## config.mk

```make
export PLATFORM = asap7
export DESIGN_NAME = id_ex_operand_reg_flat
export DESIGN_NICKNAME = d
export VERILOG_FILES = /design/src/rtl/id_ex_operand_reg_if.sv /design/src/rtl/id_ex_operand_reg.sv /design/src/flat_wrapper.sv
export SDC_FILE = /design/constraint.sdc
export NUM_CORES = 1
export LEC_CHECK = 0
export BUFFER_PORTS_ARGS = -buffer_cell BUFx2_ASAP7_75t_R
export CORE_MARGIN = 1.5
export CORE_UTILIZATION = 54
export CORNER = TC
export DETAILED_ROUTE_END_ITERATION = 10
export GPL_TIMING_DRIVEN = 0
export PLACE_DENSITY = 0.83
export SYNTH_ARGS = -nofsm -noshare
export SYNTH_HDL_FRONTEND = slang
export SYNTH_SLANG_ARGS = --single-unit
```

## constraint.sdc

```tcl
# times in ps, capacitances in fF
create_clock -name clk -period 390 [get_ports clk]
set_clock_uncertainty 10 [all_clocks]
set_input_delay 78 -clock clk [delete_from_list [all_inputs] [get_ports clk]]
set_output_delay 78 -clock clk [all_outputs]
set_load 1 [all_outputs]
```

## src/rtl/id_ex_operand_reg_if.sv

```systemverilog
// ID/EX operand register bus: ID-stage inputs, forwarding sources and EX-stage outputs.
interface id_ex_operand_reg_if #(
  parameter int DATA_WIDTH     = 32,
  parameter int OP_WIDTH       = 4,
  parameter int REG_ADDR_WIDTH = 5
);
  logic                      stall, flush;
  logic                      inValid;
  logic [OP_WIDTH-1:0]       inAluFunc;
  logic [DATA_WIDTH-1:0]     inRsData, inRtData, inImm;
  logic                      inAluSrc;
  logic [REG_ADDR_WIDTH-1:0] inRs, inRt, inRd;
  logic                      inRegWrite, inMemRead, inMemWrite;
  logic                      exMemRegWrite;
  logic [REG_ADDR_WIDTH-1:0] exMemRd;
  logic [DATA_WIDTH-1:0]     exMemAluOut;
  logic                      memWbRegWrite;
  logic [REG_ADDR_WIDTH-1:0] memWbRd;
  logic [DATA_WIDTH-1:0]     memWbData;
  logic                      hazard, outValid;
  logic [OP_WIDTH-1:0]       aluFunc;
  logic [DATA_WIDTH-1:0]     A, B, storeData;
  logic [REG_ADDR_WIDTH-1:0] outRd;
  logic                      outRegWrite, outMemRead, outMemWrite;

  modport slave (
    input  stall, flush, inValid, inAluFunc, inRsData, inRtData, inImm, inAluSrc,
           inRs, inRt, inRd, inRegWrite, inMemRead, inMemWrite,
           exMemRegWrite, exMemRd, exMemAluOut, memWbRegWrite, memWbRd, memWbData,
    output hazard, outValid, aluFunc, A, B, storeData, outRd,
           outRegWrite, outMemRead, outMemWrite
  );

  modport master (
    output stall, flush, inValid, inAluFunc, inRsData, inRtData, inImm, inAluSrc,
           inRs, inRt, inRd, inRegWrite, inMemRead, inMemWrite,
           exMemRegWrite, exMemRd, exMemAluOut, memWbRegWrite, memWbRd, memWbData,
    input  hazard, outValid, aluFunc, A, B, storeData, outRd,
           outRegWrite, outMemRead, outMemWrite
  );
endinterface

```

## src/rtl/id_ex_operand_reg.sv

```systemverilog
// ID/EX pipeline register with EX/MEM and MEM/WB operand forwarding and
// load-use hazard detection (one-cycle bubble).
module id_ex_operand_reg #(
  parameter int DATA_WIDTH     = 32,
  parameter int OP_WIDTH       = 4,
  parameter int REG_ADDR_WIDTH = 5
) (
  input logic             clk,
  input logic             rst,
  id_ex_operand_reg_if.slave bus
);
  typedef struct packed {
    logic                      valid;
    logic [OP_WIDTH-1:0]       alu_func;
    logic [DATA_WIDTH-1:0]     rs_data;
    logic [DATA_WIDTH-1:0]     rt_data;
    logic [DATA_WIDTH-1:0]     imm;
    logic                      alu_src;
    logic [REG_ADDR_WIDTH-1:0] rs;
    logic [REG_ADDR_WIDTH-1:0] rt;
    logic [REG_ADDR_WIDTH-1:0] rd;
    logic                      reg_write;
    logic                      mem_read;
    logic                      mem_write;
  } ex_state_t;

  ex_state_t q;
  logic uses_rt, hazard;
  logic [DATA_WIDTH-1:0] fwd_rs, fwd_rt;

  function automatic logic [DATA_WIDTH-1:0] fwd(
    input logic [REG_ADDR_WIDTH-1:0] idx,
    input logic [DATA_WIDTH-1:0]     latched,
    input logic                      ex_we,
    input logic [REG_ADDR_WIDTH-1:0] ex_rd,
    input logic [DATA_WIDTH-1:0]     ex_data,
    input logic                      wb_we,
    input logic [REG_ADDR_WIDTH-1:0] wb_rd,
    input logic [DATA_WIDTH-1:0]     wb_data
  );
    // r0 is hardwired: a stale writer to r0 must never leak into the ALU
    if (idx == '0)                 return latched;
    if (ex_we && ex_rd == idx)     return ex_data;
    if (wb_we && wb_rd == idx)     return wb_data;
    return latched;
  endfunction

  always_comb begin
    uses_rt = !bus.inAluSrc || bus.inMemWrite;
    hazard  = !bus.stall && !bus.flush && bus.inValid && q.valid && q.mem_read &&
              (q.rd != '0) &&
              ((bus.inRs == q.rd) || (uses_rt && bus.inRt == q.rd));
  end

  always_ff @(posedge clk) begin
    if (rst) begin
      q <= '0;
    end else if (bus.stall) begin
      q <= q;
    end else if (bus.flush || hazard) begin
      // bubble: data fields hold, only the control bits are cleared
      q.valid     <= 1'b0;
      q.reg_write <= 1'b0;
      q.mem_read  <= 1'b0;
      q.mem_write <= 1'b0;
    end else begin
      q.valid     <= bus.inValid;
      q.alu_func  <= bus.inAluFunc;
      q.rs_data   <= bus.inRsData;
      q.rt_data   <= bus.inRtData;
      q.imm       <= bus.inImm;
      q.alu_src   <= bus.inAluSrc;
      q.rs        <= bus.inRs;
      q.rt        <= bus.inRt;
      q.rd        <= bus.inRd;
      q.reg_write <= bus.inRegWrite & bus.inValid;
      q.mem_read  <= bus.inMemRead  & bus.inValid;
      q.mem_write <= bus.inMemWrite & bus.inValid;
    end
  end

  assign fwd_rs = fwd(q.rs, q.rs_data, bus.exMemRegWrite, bus.exMemRd, bus.exMemAluOut,
                      bus.memWbRegWrite, bus.memWbRd, bus.memWbData);
  assign fwd_rt = fwd(q.rt, q.rt_data, bus.exMemRegWrite, bus.exMemRd, bus.exMemAluOut,
                      bus.memWbRegWrite, bus.memWbRd, bus.memWbData);

  assign bus.hazard      = hazard;
  assign bus.outValid    = q.valid;
  assign bus.aluFunc     = q.alu_func;
  assign bus.A           = fwd_rs;
  assign bus.B           = q.alu_src ? q.imm : fwd_rt;
  assign bus.storeData   = fwd_rt;
  assign bus.outRd       = q.rd;
  assign bus.outRegWrite = q.reg_write & q.valid;
  assign bus.outMemRead  = q.mem_read  & q.valid;
  assign bus.outMemWrite = q.mem_write & q.valid;
endmodule

```

## src/flat_wrapper.sv

```systemverilog
// flat-port wrapper written by rule: the top's interface ports become plain ports
module id_ex_operand_reg_flat 
#(
  parameter int DATA_WIDTH     = 32,
  parameter int OP_WIDTH       = 4,
  parameter int REG_ADDR_WIDTH = 5
)
  (clk, rst, bus_stall, bus_flush, bus_inValid, bus_inAluFunc, bus_inRsData, bus_inRtData, bus_inImm, bus_inAluSrc, bus_inRs, bus_inRt, bus_inRd, bus_inRegWrite, bus_inMemRead, bus_inMemWrite, bus_exMemRegWrite, bus_exMemRd, bus_exMemAluOut, bus_memWbRegWrite, bus_memWbRd, bus_memWbData, bus_hazard, bus_outValid, bus_aluFunc, bus_A, bus_B, bus_storeData, bus_outRd, bus_outRegWrite, bus_outMemRead, bus_outMemWrite);
  id_ex_operand_reg_if #(.DATA_WIDTH(DATA_WIDTH), .OP_WIDTH(OP_WIDTH), .REG_ADDR_WIDTH(REG_ADDR_WIDTH)) bus_i ();
  input logic clk;
  input logic rst;
  input wire logic [$bits(bus_i.stall)-1:0] bus_stall;
  input wire logic [$bits(bus_i.flush)-1:0] bus_flush;
  input wire logic [$bits(bus_i.inValid)-1:0] bus_inValid;
  input wire logic [$bits(bus_i.inAluFunc)-1:0] bus_inAluFunc;
  input wire logic [$bits(bus_i.inRsData)-1:0] bus_inRsData;
  input wire logic [$bits(bus_i.inRtData)-1:0] bus_inRtData;
  input wire logic [$bits(bus_i.inImm)-1:0] bus_inImm;
  input wire logic [$bits(bus_i.inAluSrc)-1:0] bus_inAluSrc;
  input wire logic [$bits(bus_i.inRs)-1:0] bus_inRs;
  input wire logic [$bits(bus_i.inRt)-1:0] bus_inRt;
  input wire logic [$bits(bus_i.inRd)-1:0] bus_inRd;
  input wire logic [$bits(bus_i.inRegWrite)-1:0] bus_inRegWrite;
  input wire logic [$bits(bus_i.inMemRead)-1:0] bus_inMemRead;
  input wire logic [$bits(bus_i.inMemWrite)-1:0] bus_inMemWrite;
  input wire logic [$bits(bus_i.exMemRegWrite)-1:0] bus_exMemRegWrite;
  input wire logic [$bits(bus_i.exMemRd)-1:0] bus_exMemRd;
  input wire logic [$bits(bus_i.exMemAluOut)-1:0] bus_exMemAluOut;
  input wire logic [$bits(bus_i.memWbRegWrite)-1:0] bus_memWbRegWrite;
  input wire logic [$bits(bus_i.memWbRd)-1:0] bus_memWbRd;
  input wire logic [$bits(bus_i.memWbData)-1:0] bus_memWbData;
  output wire logic [$bits(bus_i.hazard)-1:0] bus_hazard;
  output wire logic [$bits(bus_i.outValid)-1:0] bus_outValid;
  output wire logic [$bits(bus_i.aluFunc)-1:0] bus_aluFunc;
  output wire logic [$bits(bus_i.A)-1:0] bus_A;
  output wire logic [$bits(bus_i.B)-1:0] bus_B;
  output wire logic [$bits(bus_i.storeData)-1:0] bus_storeData;
  output wire logic [$bits(bus_i.outRd)-1:0] bus_outRd;
  output wire logic [$bits(bus_i.outRegWrite)-1:0] bus_outRegWrite;
  output wire logic [$bits(bus_i.outMemRead)-1:0] bus_outMemRead;
  output wire logic [$bits(bus_i.outMemWrite)-1:0] bus_outMemWrite;
  assign bus_i.stall = bus_stall;
  assign bus_i.flush = bus_flush;
  assign bus_i.inValid = bus_inValid;
  assign bus_i.inAluFunc = bus_inAluFunc;
  assign bus_i.inRsData = bus_inRsData;
  assign bus_i.inRtData = bus_inRtData;
  assign bus_i.inImm = bus_inImm;
  assign bus_i.inAluSrc = bus_inAluSrc;
  assign bus_i.inRs = bus_inRs;
  assign bus_i.inRt = bus_inRt;
  assign bus_i.inRd = bus_inRd;
  assign bus_i.inRegWrite = bus_inRegWrite;
  assign bus_i.inMemRead = bus_inMemRead;
  assign bus_i.inMemWrite = bus_inMemWrite;
  assign bus_i.exMemRegWrite = bus_exMemRegWrite;
  assign bus_i.exMemRd = bus_exMemRd;
  assign bus_i.exMemAluOut = bus_exMemAluOut;
  assign bus_i.memWbRegWrite = bus_memWbRegWrite;
  assign bus_i.memWbRd = bus_memWbRd;
  assign bus_i.memWbData = bus_memWbData;
  assign bus_hazard = bus_i.hazard;
  assign bus_outValid = bus_i.outValid;
  assign bus_aluFunc = bus_i.aluFunc;
  assign bus_A = bus_i.A;
  assign bus_B = bus_i.B;
  assign bus_storeData = bus_i.storeData;
  assign bus_outRd = bus_i.outRd;
  assign bus_outRegWrite = bus_i.outRegWrite;
  assign bus_outMemRead = bus_i.outMemRead;
  assign bus_outMemWrite = bus_i.outMemWrite;
  id_ex_operand_reg #(.DATA_WIDTH(DATA_WIDTH), .OP_WIDTH(OP_WIDTH), .REG_ADDR_WIDTH(REG_ADDR_WIDTH)) u_core (.clk(clk), .rst(rst), .bus(bus_i));
endmodule
```

==> results.sh, run 1 <==
export IMPL_outcome="complete, but fails checks"
export IMPL_violations="setup timing"
export IMPL_yosys_cell_count_top_type="AOI211x1"
export IMPL_antennaDiodeCount=0
export IMPL_crit_fanout=10
export IMPL_grt_util_m2_pct=29.7
export IMPL_drtIter0Drc=234
export IMPL_crit_buf_inv=3
export IMPL_synth_area_sq_um=138
export IMPL_clk_pin_slew_ps=17
export IMPL_critPathCaptureType="primary output"
export IMPL_cts_buffer_depth=2
export IMPL_syn_inst=925
export IMPL_total_power_mw=1.17
export IMPL_path_delay_family="simple AND/OR/NAND/NOR gates"
export IMPL_hold_class="primary input to flop"
export IMPL_required_ps=302
export IMPL_comb_power_share_pct=27.0
export IMPL_use_m3_pct=26.9
export IMPL_clk_latency_ps=88
export IMPL_grt_pass1_vias=10674
export IMPL_finalHoldViolations=0
export IMPL_vias=11760
export IMPL_wl_per_cell_um=3.07
export IMPL_drive_gt1_share_pct=52.2
export IMPL_cts_root_buffer="BUFx4"
export IMPL_cp_arrival_ps=403
export IMPL_period_needed_ps=491
export IMPL_post_place_cells=1349
export IMPL_boundaryPins=310
export IMPL_htree_levels=4
export IMPL_critical_path_slowest_cell="DFFHQNx1"
export IMPL_async_reset_ff_share_pct=0
export IMPL_cts_buffers=17
export IMPL_power_density_nw_per_um2=6570
export IMPL_yosys_top_cells_area="AOI211x1, DFFHQNx1, AO31x2, AO22x1, BUFx2"
export IMPL_yosysSeqAreaShare_pct=25.4
export IMPL_synth_area_per_cell_sq_um=0.149
export IMPL_power_leakage_nw=153
export IMPL_worst_pin_slew_ps=72.3
export IMPL_finalSetupViolations=97
export IMPL_grt_ovfl_total=0
export IMPL_port_buffers=308
export IMPL_viasPerCell=8.16
export IMPL_path_class="flop to primary output"
export IMPL_startpoint_type="flop"
export IMPL_cp_num_cells=8
export IMPL_clock_sinks=120
export IMPL_p_clk_share_pct=37.7
export IMPL_dr_pass1_iters=6
export IMPL_grt_max_degree=19
export IMPL_fin_crit_sh_pct=126
export IMPL_dieArea_sq_um=360
export IMPL_synth_seq_cells=120
export IMPL_synthTopCellsByCount="AOI211x1, DFFHQNx1, BUFx2"
export IMPL_wl_um=4420
export IMPL_synthFlopType="DFFHQNx1"
export IMPL_vdd_ir_drop_max_mv=3.41
export IMPL_path_cells="BUFx3, OA21x2, AND5x2, BUFx4f, AND3x1, AO31x2, AO221x1, BUFx2"
export IMPL_hold_path_cell_count=3
export IMPL_fp_dieW_um=19.0
export IMPL_cap_violations=0
export IMPL_syn2layout_area_growth_pct=29.3
export IMPL_slew_limit_headroom_pct=77.4
export IMPL_grt_first_pass_wirelength_um=6280
export IMPL_critical_path_max_stage_delay_ps=60
export IMPL_antenna_left=0
export IMPL_fmax_ghz=2.04
export IMPL_yosysWarnings=1
export IMPL_top_usage_layer="M2"
export IMPL_dieHeight_um=19.0
export IMPL_power_switching_share_pct=30.8
export IMPL_synth_top_area_share_pct=29.2
export IMPL_rsz0062_at_grt="true"
export IMPL_cts_tree="built"
export IMPL_ys_types=28
export IMPL_instances_no_fill=1441
export IMPL_nets=1512
export IMPL_seq_power_share_pct=35.3
export IMPL_maxSlewViolCount=0
export IMPL_core_area_sq_um=249
export IMPL_p_int_mw=0.809
export IMPL_worstRegToRegCells=9
export IMPL_place_congestion=0.634
export IMPL_drcViolationCount=0
export IMPL_rows=58
export IMPL_grtUsageTotal_pct=13.9
export IMPL_setup_tns_ps=-8824
export IMPL_dp_hpwl_um=3400
export IMPL_synth_top_area_cell="AOI211x1"
export IMPL_start_util_pct=55.2
export IMPL_fill_cells=1148
export IMPL_use_m4_pct=5.35
export IMPL_net_switching_power_mw=0.361
export IMPL_syn_num_nets=1125
export IMPL_fin_ws_ps=-101
==> cell type report <==
cell class | count | area, sq um | share of cell area, %
repair buffers | 369 | 28.9 | 16.3
plain buffers | 121 | 11.5 | 6.44
flip-flops and latches | 120 | 35.0 | 19.7
multi-input cells | 603 | 89.8 | 50.5
clock buffers | 22 | 4.59 | 2.58
well taps | 116 | 3.38 | 1.90
clock inverters | 10 | 1.17 | 0.656
inverters | 80 | 3.56 | 2.00
==> metrics by stage <==
stage               hold slack (ps)  util [%]  cell area [sq um]  setup WS, ps
global placement               48.1      65.5                163         -69.3
global route                  0.508      71.3                178          -110
finish                         3.80      71.3                178          -101
floorplan                      46.5         -                138          11.3
CTS                            3.25      70.0                175         -96.5
detailed placement             48.0      65.5                163         -69.9
==> timing repair <==
action,4_1_cts,5_1_grt
endpoints found under the hold margin,0,2
pin swaps,22,35
setup buffers,32,18
hold buffers,0,2
endpoints found under the setup margin,97,97
gates resized for setup,112,65
gates cloned,6,4
==> cell usage in the layout (no fill, tap or decap), types with 6 or more instances in the layout <==
master,count
AO31x2,59
AO21x1,7
INVx1,76
BUFx2,321
AND4x1,10
XOR2x2,23
DFFHQNx1,120
AND3x1,68
BUFx10,17
BUFx12f,6
BUFx6f,17
NOR2x1,37
AND2x2,37
AO22x1,31
AO22x2,33
BUFx3,143
AO221x1,32
AOI211x1,230
==> flip-flops by register name, summed over array words and instances, names as in the netlist <==
| signal | flops |
|---|---|
| u_core.bus.aluFunc | 4 |
| u_core.bus.outRd | 5 |
| u_core.bus.outValid | 1 |
| u_core.q | 110 |
==> logic make-up (layout without fill, tap and decap cells) <==
family,count (synthesis),in the layout,synth area share (%)
AO/OA/AOI/OAI,404,405,50.2
XOR/XNOR,26,26,3.06
buffers and inverters,203,602,10.1
flip-flops,120,120,25.4
AND/OR/NAND/NOR,172,172,11.2
==> layer usage <==
layer / wire length (um) / share of wire, % / up-vias
M4: 588 / 13 / 242
M6: 0 / 0 / 0
M1: - / - / 4292
M7: 0 / 0 / -
M3: 2070 / 47 / 999
M2: 1430 / 32 / 6225
M5: 325 / 7.4 / 2
==> power by group through the flow <==
stage               Clock (mW)  Sequential (mW)  Combinational, mW
floorplan                    0            0.422              0.170
global placement             0            0.425              0.275
detailed placement           0            0.425              0.276
CTS                      0.438            0.413              0.299
global route             0.452            0.413              0.327
finish                   0.440            0.413              0.316
==> final timing paths <==
path,from,endpoint,slack (ps)
max,u_core.q[9]$_SDFFE_PP0P_,bus_B[18],-101
min,bus_inImm[29],u_core.q[48]$_SDFFE_PP0P_,4
max reg2reg,u_core.bus.outRd[0]$_SDFFE_PP0P_,u_core.q[10]$_SDFFE_PP0P_,7
min reg2reg,u_core.q[58]$_SDFFE_PP0P_,u_core.q[58]$_SDFFE_PP0P_,48
==> tightest hold or removal path, cell delays in order <==
cell      delay [ps]
BUFx2             15
AOI211x1          11
AOI211x1          11
Note: power is estimated with default switching activity, not from simulation.
==> inputs of run 2 (changes only) <==
- CORE_ASPECT_RATIO: unset -> 1.4
- clock period: 390 -> 540 ps (I/O delays scaled with it)
==> results.sh, run 2 (synthesis results as in run 1) <==
export IMPL_outcome="finished, final reports clean"
export IMPL_antennaDiodeCount=0
export IMPL_rr_startpoint="u_core.bus.outRd[2]$_SDFFE_PP0P_"
export IMPL_finalHoldViolations=0
export IMPL_core_area_sq_um=250
export IMPL_vias=11223
export IMPL_net_switching_power_mw=0.251
export IMPL_port_buffers=308
export IMPL_cts_buffers=17
export IMPL_dr_pass1_iters=4
export IMPL_viasPerCell=7.93
export IMPL_clk_pin_slew_ps=16
export IMPL_seq_power_share_pct=36.0
export IMPL_wl_per_cell_um=3.01
export IMPL_htree_levels=4
export IMPL_power_density_nw_per_um2=4850
export IMPL_post_place_ws_ps=16.4
export IMPL_cp_num_cells=7
export IMPL_layout_common_cells="BUFx2, AOI211x1, DFFHQNx1"
export IMPL_fp_dieW_um=16.5
export IMPL_p_clk_share_pct=39.5
export IMPL_cp_arrival_ps=412
export IMPL_fin_ws_ps=10.1
export IMPL_required_ps=422
export IMPL_startpoint_type="flop"
export IMPL_wl_m3_um=2100
export IMPL_antenna_left=0
export IMPL_m2_length_um=1330
export IMPL_rows=69
export IMPL_rsz0062_at_grt="false"
export IMPL_dieArea_sq_um=361
export IMPL_cts_buffer_depth=2
export IMPL_finalSetupViolations=0
export IMPL_place_area_sq_um=164
export IMPL_m4WireLength_um=550
export IMPL_drtIter0Drc=233
export IMPL_maxSlewViolCount=0
export IMPL_cap_violations=0
export IMPL_design_area_sq_um=172
export IMPL_clock_sinks=120
export IMPL_hold_class="primary input to flop"
export IMPL_p_int_mw=0.583
export IMPL_start_util_pct=54.9
export IMPL_grtUsageTotal_pct=14.0
export IMPL_slew_limit_headroom_pct=75.0
export IMPL_grt_ovfl_total=0
export IMPL_reg2reg_slack_ps=189
export IMPL_boundaryPins=310
export IMPL_critPathCaptureType="primary output"
export IMPL_crit_end="bus_A[0]"
export IMPL_crit_buf_inv=2
export IMPL_power_switching_share_pct=30.1
export IMPL_setup_tns_ps=0
export IMPL_critical_path_max_stage_delay_ps=70
export IMPL_regMostFlops="u_core.q"
export IMPL_path_class="flop to primary output"
export IMPL_worst_pin_slew_ps=79.9
export IMPL_vdd_ir_drop_max_mv=2.74
export IMPL_dp_hpwl_um=3510
export IMPL_dieHeight_um=21.9
export IMPL_period_needed_ps=530
export IMPL_crit_fanout=10
export IMPL_worstRegToRegCells=7
export IMPL_cts_tree="built"
export IMPL_wl_um=4270
export IMPL_largest_reg_flops=110
export IMPL_power_leakage_nw=137
export IMPL_grt_pass1_vias=10615
export IMPL_grt_first_pass_wirelength_um=6150
export IMPL_place_congestion=0.596
export IMPL_cts_root_buffer="BUFx4"
export IMPL_crit_start="u_core.q[17]$_SDFFE_PP0P_"
export IMPL_path_delay_family="simple AND/OR/NAND/NOR gates"
export IMPL_grt_max_degree=17
export IMPL_fmax_ghz=1.89
export IMPL_clk_latency_ps=87
export IMPL_comb_power_share_pct=24.5
export IMPL_syn2layout_area_growth_pct=25.0
export IMPL_r2r_end="u_core.q[108]$_SDFFE_PP0P_"
export IMPL_fin_crit_sh_pct=98.1
export IMPL_nets=1464
export IMPL_drive_gt1_share_pct=47.7
export IMPL_layout_commonest_cell="BUFx2"
export IMPL_path_cells="XOR2x2, AND4x1, NAND2x1, BUFx3, AO31x2, AO22x1, BUFx2"
export IMPL_critical_path_slowest_cell="DFFHQNx1"
export IMPL_drcViolationCount=0
-- run 2: worst min path at each step --
stage / start / end / slack, ps / depth (start not counted)
floorplan: u_core.bus.aluFunc[0]$_SDFFE_PP0P_ / u_core.bus.aluFunc[0]$_SDFFE_PP0P_ / 47 / 1
global placement: u_core.q[105]$_SDFFE_PP0P_ / u_core.q[105]$_SDFFE_PP0P_ / 48 / 1
detailed placement: u_core.q[74]$_SDFFE_PP0P_ / u_core.q[74]$_SDFFE_PP0P_ / 48 / 1
CTS: bus_inImm[31] / u_core.q[50]$_SDFFE_PP0P_ / 33 / 3
global route: bus_inMemRead / u_core.q[1]$_SDFFE_PP0N_ / 31 / 2
finish: bus_inMemRead / u_core.q[1]$_SDFFE_PP0N_ / 35 / 2
-- run 2: layout make-up --
type	count	area [sq um]
repair buffers	319	23.5
well taps	138	4.02
fillers	1296	78.5
clock inverters	9	1.08
plain buffers	123	10.8
multi-input cells	603	89.0
inverters	80	3.56
flip-flops and latches	120	35.0
clock buffers	23	4.99
-- run 2: metal layers --
layer  up-vias  GRT usage (%)
M4         210           6.18
M7           -              0
M2        6045           26.8
M1        4197              -
M3         767           29.0
M5           4           6.01
M6           0              0
-- run 2: what timing repair did --
| action | 4_1_cts | 5_1_grt |
|---|---|---|
| pin swaps | 1 | 3 |
| setup buffers | 3 | 6 |
| setup endpoints to repair | 62 | 94 |
| cloned | 2 | 1 |
| hold buffers | 0 | 0 |
| resized for setup | 13 | 12 |
-- run 2: per-stage QoR --
stage	power (mW)	cells	hold slack [ps]	utilization [%]
floorplan	0.428	925	46.5	-
global placement	0.505	1371	48.1	65.5
detailed placement	0.507	1371	48.0	65.5
CTS	0.831	1408	32.9	68.2
global route	0.852	1415	30.7	68.7
finish	0.833	1415	34.6	68.7
-- run 2: power by group through the flow --
stage | logic (mW) | clock network (mW) | registers, mW
after floorplan | 0.123 | 0 | 0.305
after global placement | 0.198 | 0 | 0.307
after detailed placement | 0.200 | 0 | 0.308
after CTS | 0.202 | 0.330 | 0.300
after global routing | 0.213 | 0.339 | 0.300
final | 0.204 | 0.329 | 0.300
-- run 2: worst reg2reg max path, delay by kind of cell, from the launching register on --
kind	cells	stage delay, ps
AOI/OAI and AO/OA	3	76
xor gates and xnor gates	1	44
buffers and inverters	2	91
DFF	1	70
and+or+nand+nor	1	41
==> inputs of run 3 (changes only) <==
- ABC_AREA: unset -> 1
- CORE_UTILIZATION: 54 -> 58
- MAX_ROUTING_LAYER: unset -> M5
- PLACE_DENSITY: 0.83 -> 0.89
- clock period: 540 -> 662 ps (I/O delays scaled with it)
==> results.sh, run 3 <==
export IMPL_outcome="finished, final reports clean"
export IMPL_clk_latency_ps=85
export IMPL_fp_dieW_um=15.5
export IMPL_viasPerCell=6.59
export IMPL_path_class="flop to primary output"
export IMPL_finalSetupViolations=0
export IMPL_cts_setup_buffers=0
export IMPL_synth_simple_gate_area_share_pct=22.8
export IMPL_yosys_cell_count_top_type="NOR2x1"
export IMPL_drtIter0Drc=162
export IMPL_layout_commonest_cell="BUFx2"
export IMPL_grtUsageTotal_pct=17.3
export IMPL_top_usage_layer="M2"
export IMPL_nets=1712
export IMPL_yosys_area_share_xor_xnor_pct=3.78
export IMPL_synthAdderAreaFrac_pct=0
export IMPL_dp_hpwl_um=3010
export IMPL_power_leakage_nw=138
export IMPL_reg2reg_slack_ps=342
export IMPL_syn2layout_area_growth_pct=24.6
export IMPL_synth_comb_area_leader="compound AO/OA/AOI/OAI gates"
export IMPL_wl_per_cell_um=2.16
export IMPL_cts_root_buffer="BUFx4"
export IMPL_dieHeight_um=20.5
export IMPL_total_power_mw=0.699
export IMPL_vdd_ir_drop_max_mv=1.66
export IMPL_layout_common_cells="BUFx2, NOR2x1, INVx1"
export IMPL_timing_hold_ws_ps=58.1
export IMPL_fill_cells=1198
export IMPL_crit_start="u_core.q[12]$_SDFFE_PP0P_"
export IMPL_design_area_sq_um=159
export IMPL_core_area_sq_um=216
export IMPL_syn_inst=1187
export IMPL_synth_compound_area_share_pct=32.2
export IMPL_critPathCaptureType="primary output"
export IMPL_cts_buffers=17
export IMPL_grt_pass1_vias=10507
export IMPL_drive_gt1_share_pct=37.9
export IMPL_instances_no_fill=1653
export IMPL_worstRegToRegCells=9
export IMPL_utilization_pct=73.6
export IMPL_crit_fanout=10
export IMPL_synthTopCellsByCount="NOR2x1, INVx1, AO21x1"
export IMPL_finalHoldViolations=0
export IMPL_antenna_left=0
export IMPL_setup_tns_ps=0
export IMPL_dieArea_sq_um=319
export IMPL_use_m4_pct=3.31
export IMPL_synth_area_per_cell_sq_um=0.107
export IMPL_synth_top_area_share_pct=27.5
export IMPL_synthFlopType="DFFHQNx1"
export IMPL_synth_area_sq_um=127
export IMPL_cp_arrival_ps=403
export IMPL_dr_pass1_iters=4
export IMPL_yosysSeqAreaShare_pct=27.5
export IMPL_boundaryPins=310
export IMPL_cts_tree="built"
export IMPL_port_buffers=306
export IMPL_largest_reg_flops=110
export IMPL_worst_pin_slew_ps=77.0
export IMPL_start_util_pct=59.1
export IMPL_grt_max_degree=17
export IMPL_rows=64
export IMPL_maxSlewViolCount=0
export IMPL_yosys_top_cells_area="DFFHQNx1, NOR2x1, AO21x1, INVx1, AOI21x1"
export IMPL_async_reset_ff_share_pct=0
export IMPL_required_ps=520
export IMPL_hold_class="flop to flop"
export IMPL_fin_crit_sh_pct=82.3
export IMPL_period_needed_ps=545
export IMPL_grt_first_pass_wirelength_um=5360
export IMPL_yosysWarnings=1
export IMPL_rsz0062_at_grt="false"
export IMPL_syn_num_nets=1387
export IMPL_ctsHoldBuffers=0
export IMPL_cts_buffer_depth=2
export IMPL_htree_levels=4
export IMPL_vias=10897
export IMPL_cap_violations=0
export IMPL_grt_util_m2_pct=26.9
export IMPL_cts_resized=0
export IMPL_place_area_sq_um=153
export IMPL_synth_top_area_cell="DFFHQNx1"
export IMPL_fmax_ghz=1.83
export IMPL_use_m3_pct=26.8
export IMPL_synth_seq_cells=120
export IMPL_wl_um=3560
export IMPL_rr_startpoint="u_core.bus.outRd[4]$_SDFFE_PP0P_"
export IMPL_r2r_end="u_core.q[100]$_SDFFE_PP0P_"
export IMPL_antennaDiodeCount=0
export IMPL_startpoint_type="flop"
export IMPL_place_congestion=0.668
export IMPL_slew_limit_headroom_pct=75.9
export IMPL_fin_ws_ps=117
export IMPL_regMostFlops="u_core.q"
export IMPL_grt_ovfl_total=0
export IMPL_post_place_ws_ps=126
export IMPL_power_density_nw_per_um2=4400
export IMPL_clk_pin_slew_ps=14
export IMPL_drcViolationCount=0
export IMPL_crit_end="bus_B[7]"
export IMPL_clock_sinks=120
export IMPL_ys_types=24
export IMPL_post_place_cells=1621
[run 3: cell types whose count changed after synthesis, moves of 69 or more]
cell and delta:
AO21x1 +141, AOI211x1 -230, AOI21x1 +69, INVx1 +148
NOR2x1 +193, OA21x2 +73
[run 3: cells by family (layout without fill, tap and decap cells)]
family	Yosys count	in the layout
DFF	120	120
xor gates and xnor gates	30	30
and+or+nand+nor	325	325
buffers and inverters	322	660
AOI/OAI and AO/OA	390	390
[run 3: how the worst min path moves through the flow]
stage | start | to | cells after the start
floorplan | u_core.bus.aluFunc[3]$_SDFFE_PP0P_ | u_core.bus.aluFunc[3]$_SDFFE_PP0P_ | 3
global placement | u_core.bus.aluFunc[1]$_SDFFE_PP0P_ | u_core.bus.aluFunc[1]$_SDFFE_PP0P_ | 3
detailed placement | u_core.bus.aluFunc[0]$_SDFFE_PP0P_ | u_core.bus.aluFunc[0]$_SDFFE_PP0P_ | 3
CTS | u_core.bus.aluFunc[2]$_SDFFE_PP0P_ | u_core.bus.aluFunc[2]$_SDFFE_PP0P_ | 3
global route | u_core.q[89]$_SDFFE_PP0P_ | u_core.q[89]$_SDFFE_PP0P_ | 3
finish | u_core.bus.aluFunc[2]$_SDFFE_PP0P_ | u_core.bus.aluFunc[2]$_SDFFE_PP0P_ | 3
[run 3: metal layers]
metal / part of all wire, % / wire (um) / vias up
M1: - / - / 4343
M2: 34 / 1210 / 5489
M3: 47 / 1690 / 791
M4: 9.1 / 325 / 274
M5: 9.4 / 336 / 0
M6: 0 / 0 / 0
M7: 0 / 0 / -
[run 3: area by class of cell]
cell class / instances / area, sq um / share of cell area, %
Sequential cell: 120 / 35.0 / 22.1
Timing Repair Buffer: 306 / 22.3 / 14.1
Buffer: 94 / 7.48 / 4.71
Clock inverter: 4 / 0.292 / 0.184
Tap cell: 128 / 3.73 / 2.35
Clock buffer: 28 / 4.96 / 3.12
Multi-Input combinational cell: 745 / 74.9 / 47.2
Inverter: 228 / 10.0 / 6.32
[run 3: critical path, cell delays in order, from the launching register on]
cell and delay, ps:
DFFHQNx1 66, XOR2x2 41, AND3x1 30, NAND2x2 23, INVx2 26, BUFx3 37, AOI21x1 15, NAND2x1 16
NAND2x1 17, AOI21x1 18, BUFx2 23
[run 3: report_power, final]
part,internal [mW],total (mW),switching (mW)
Combinational,0.104,0.216,0.112
Sequential,0.232,0.240,0.00804
Clock,0.152,0.243,0.0910
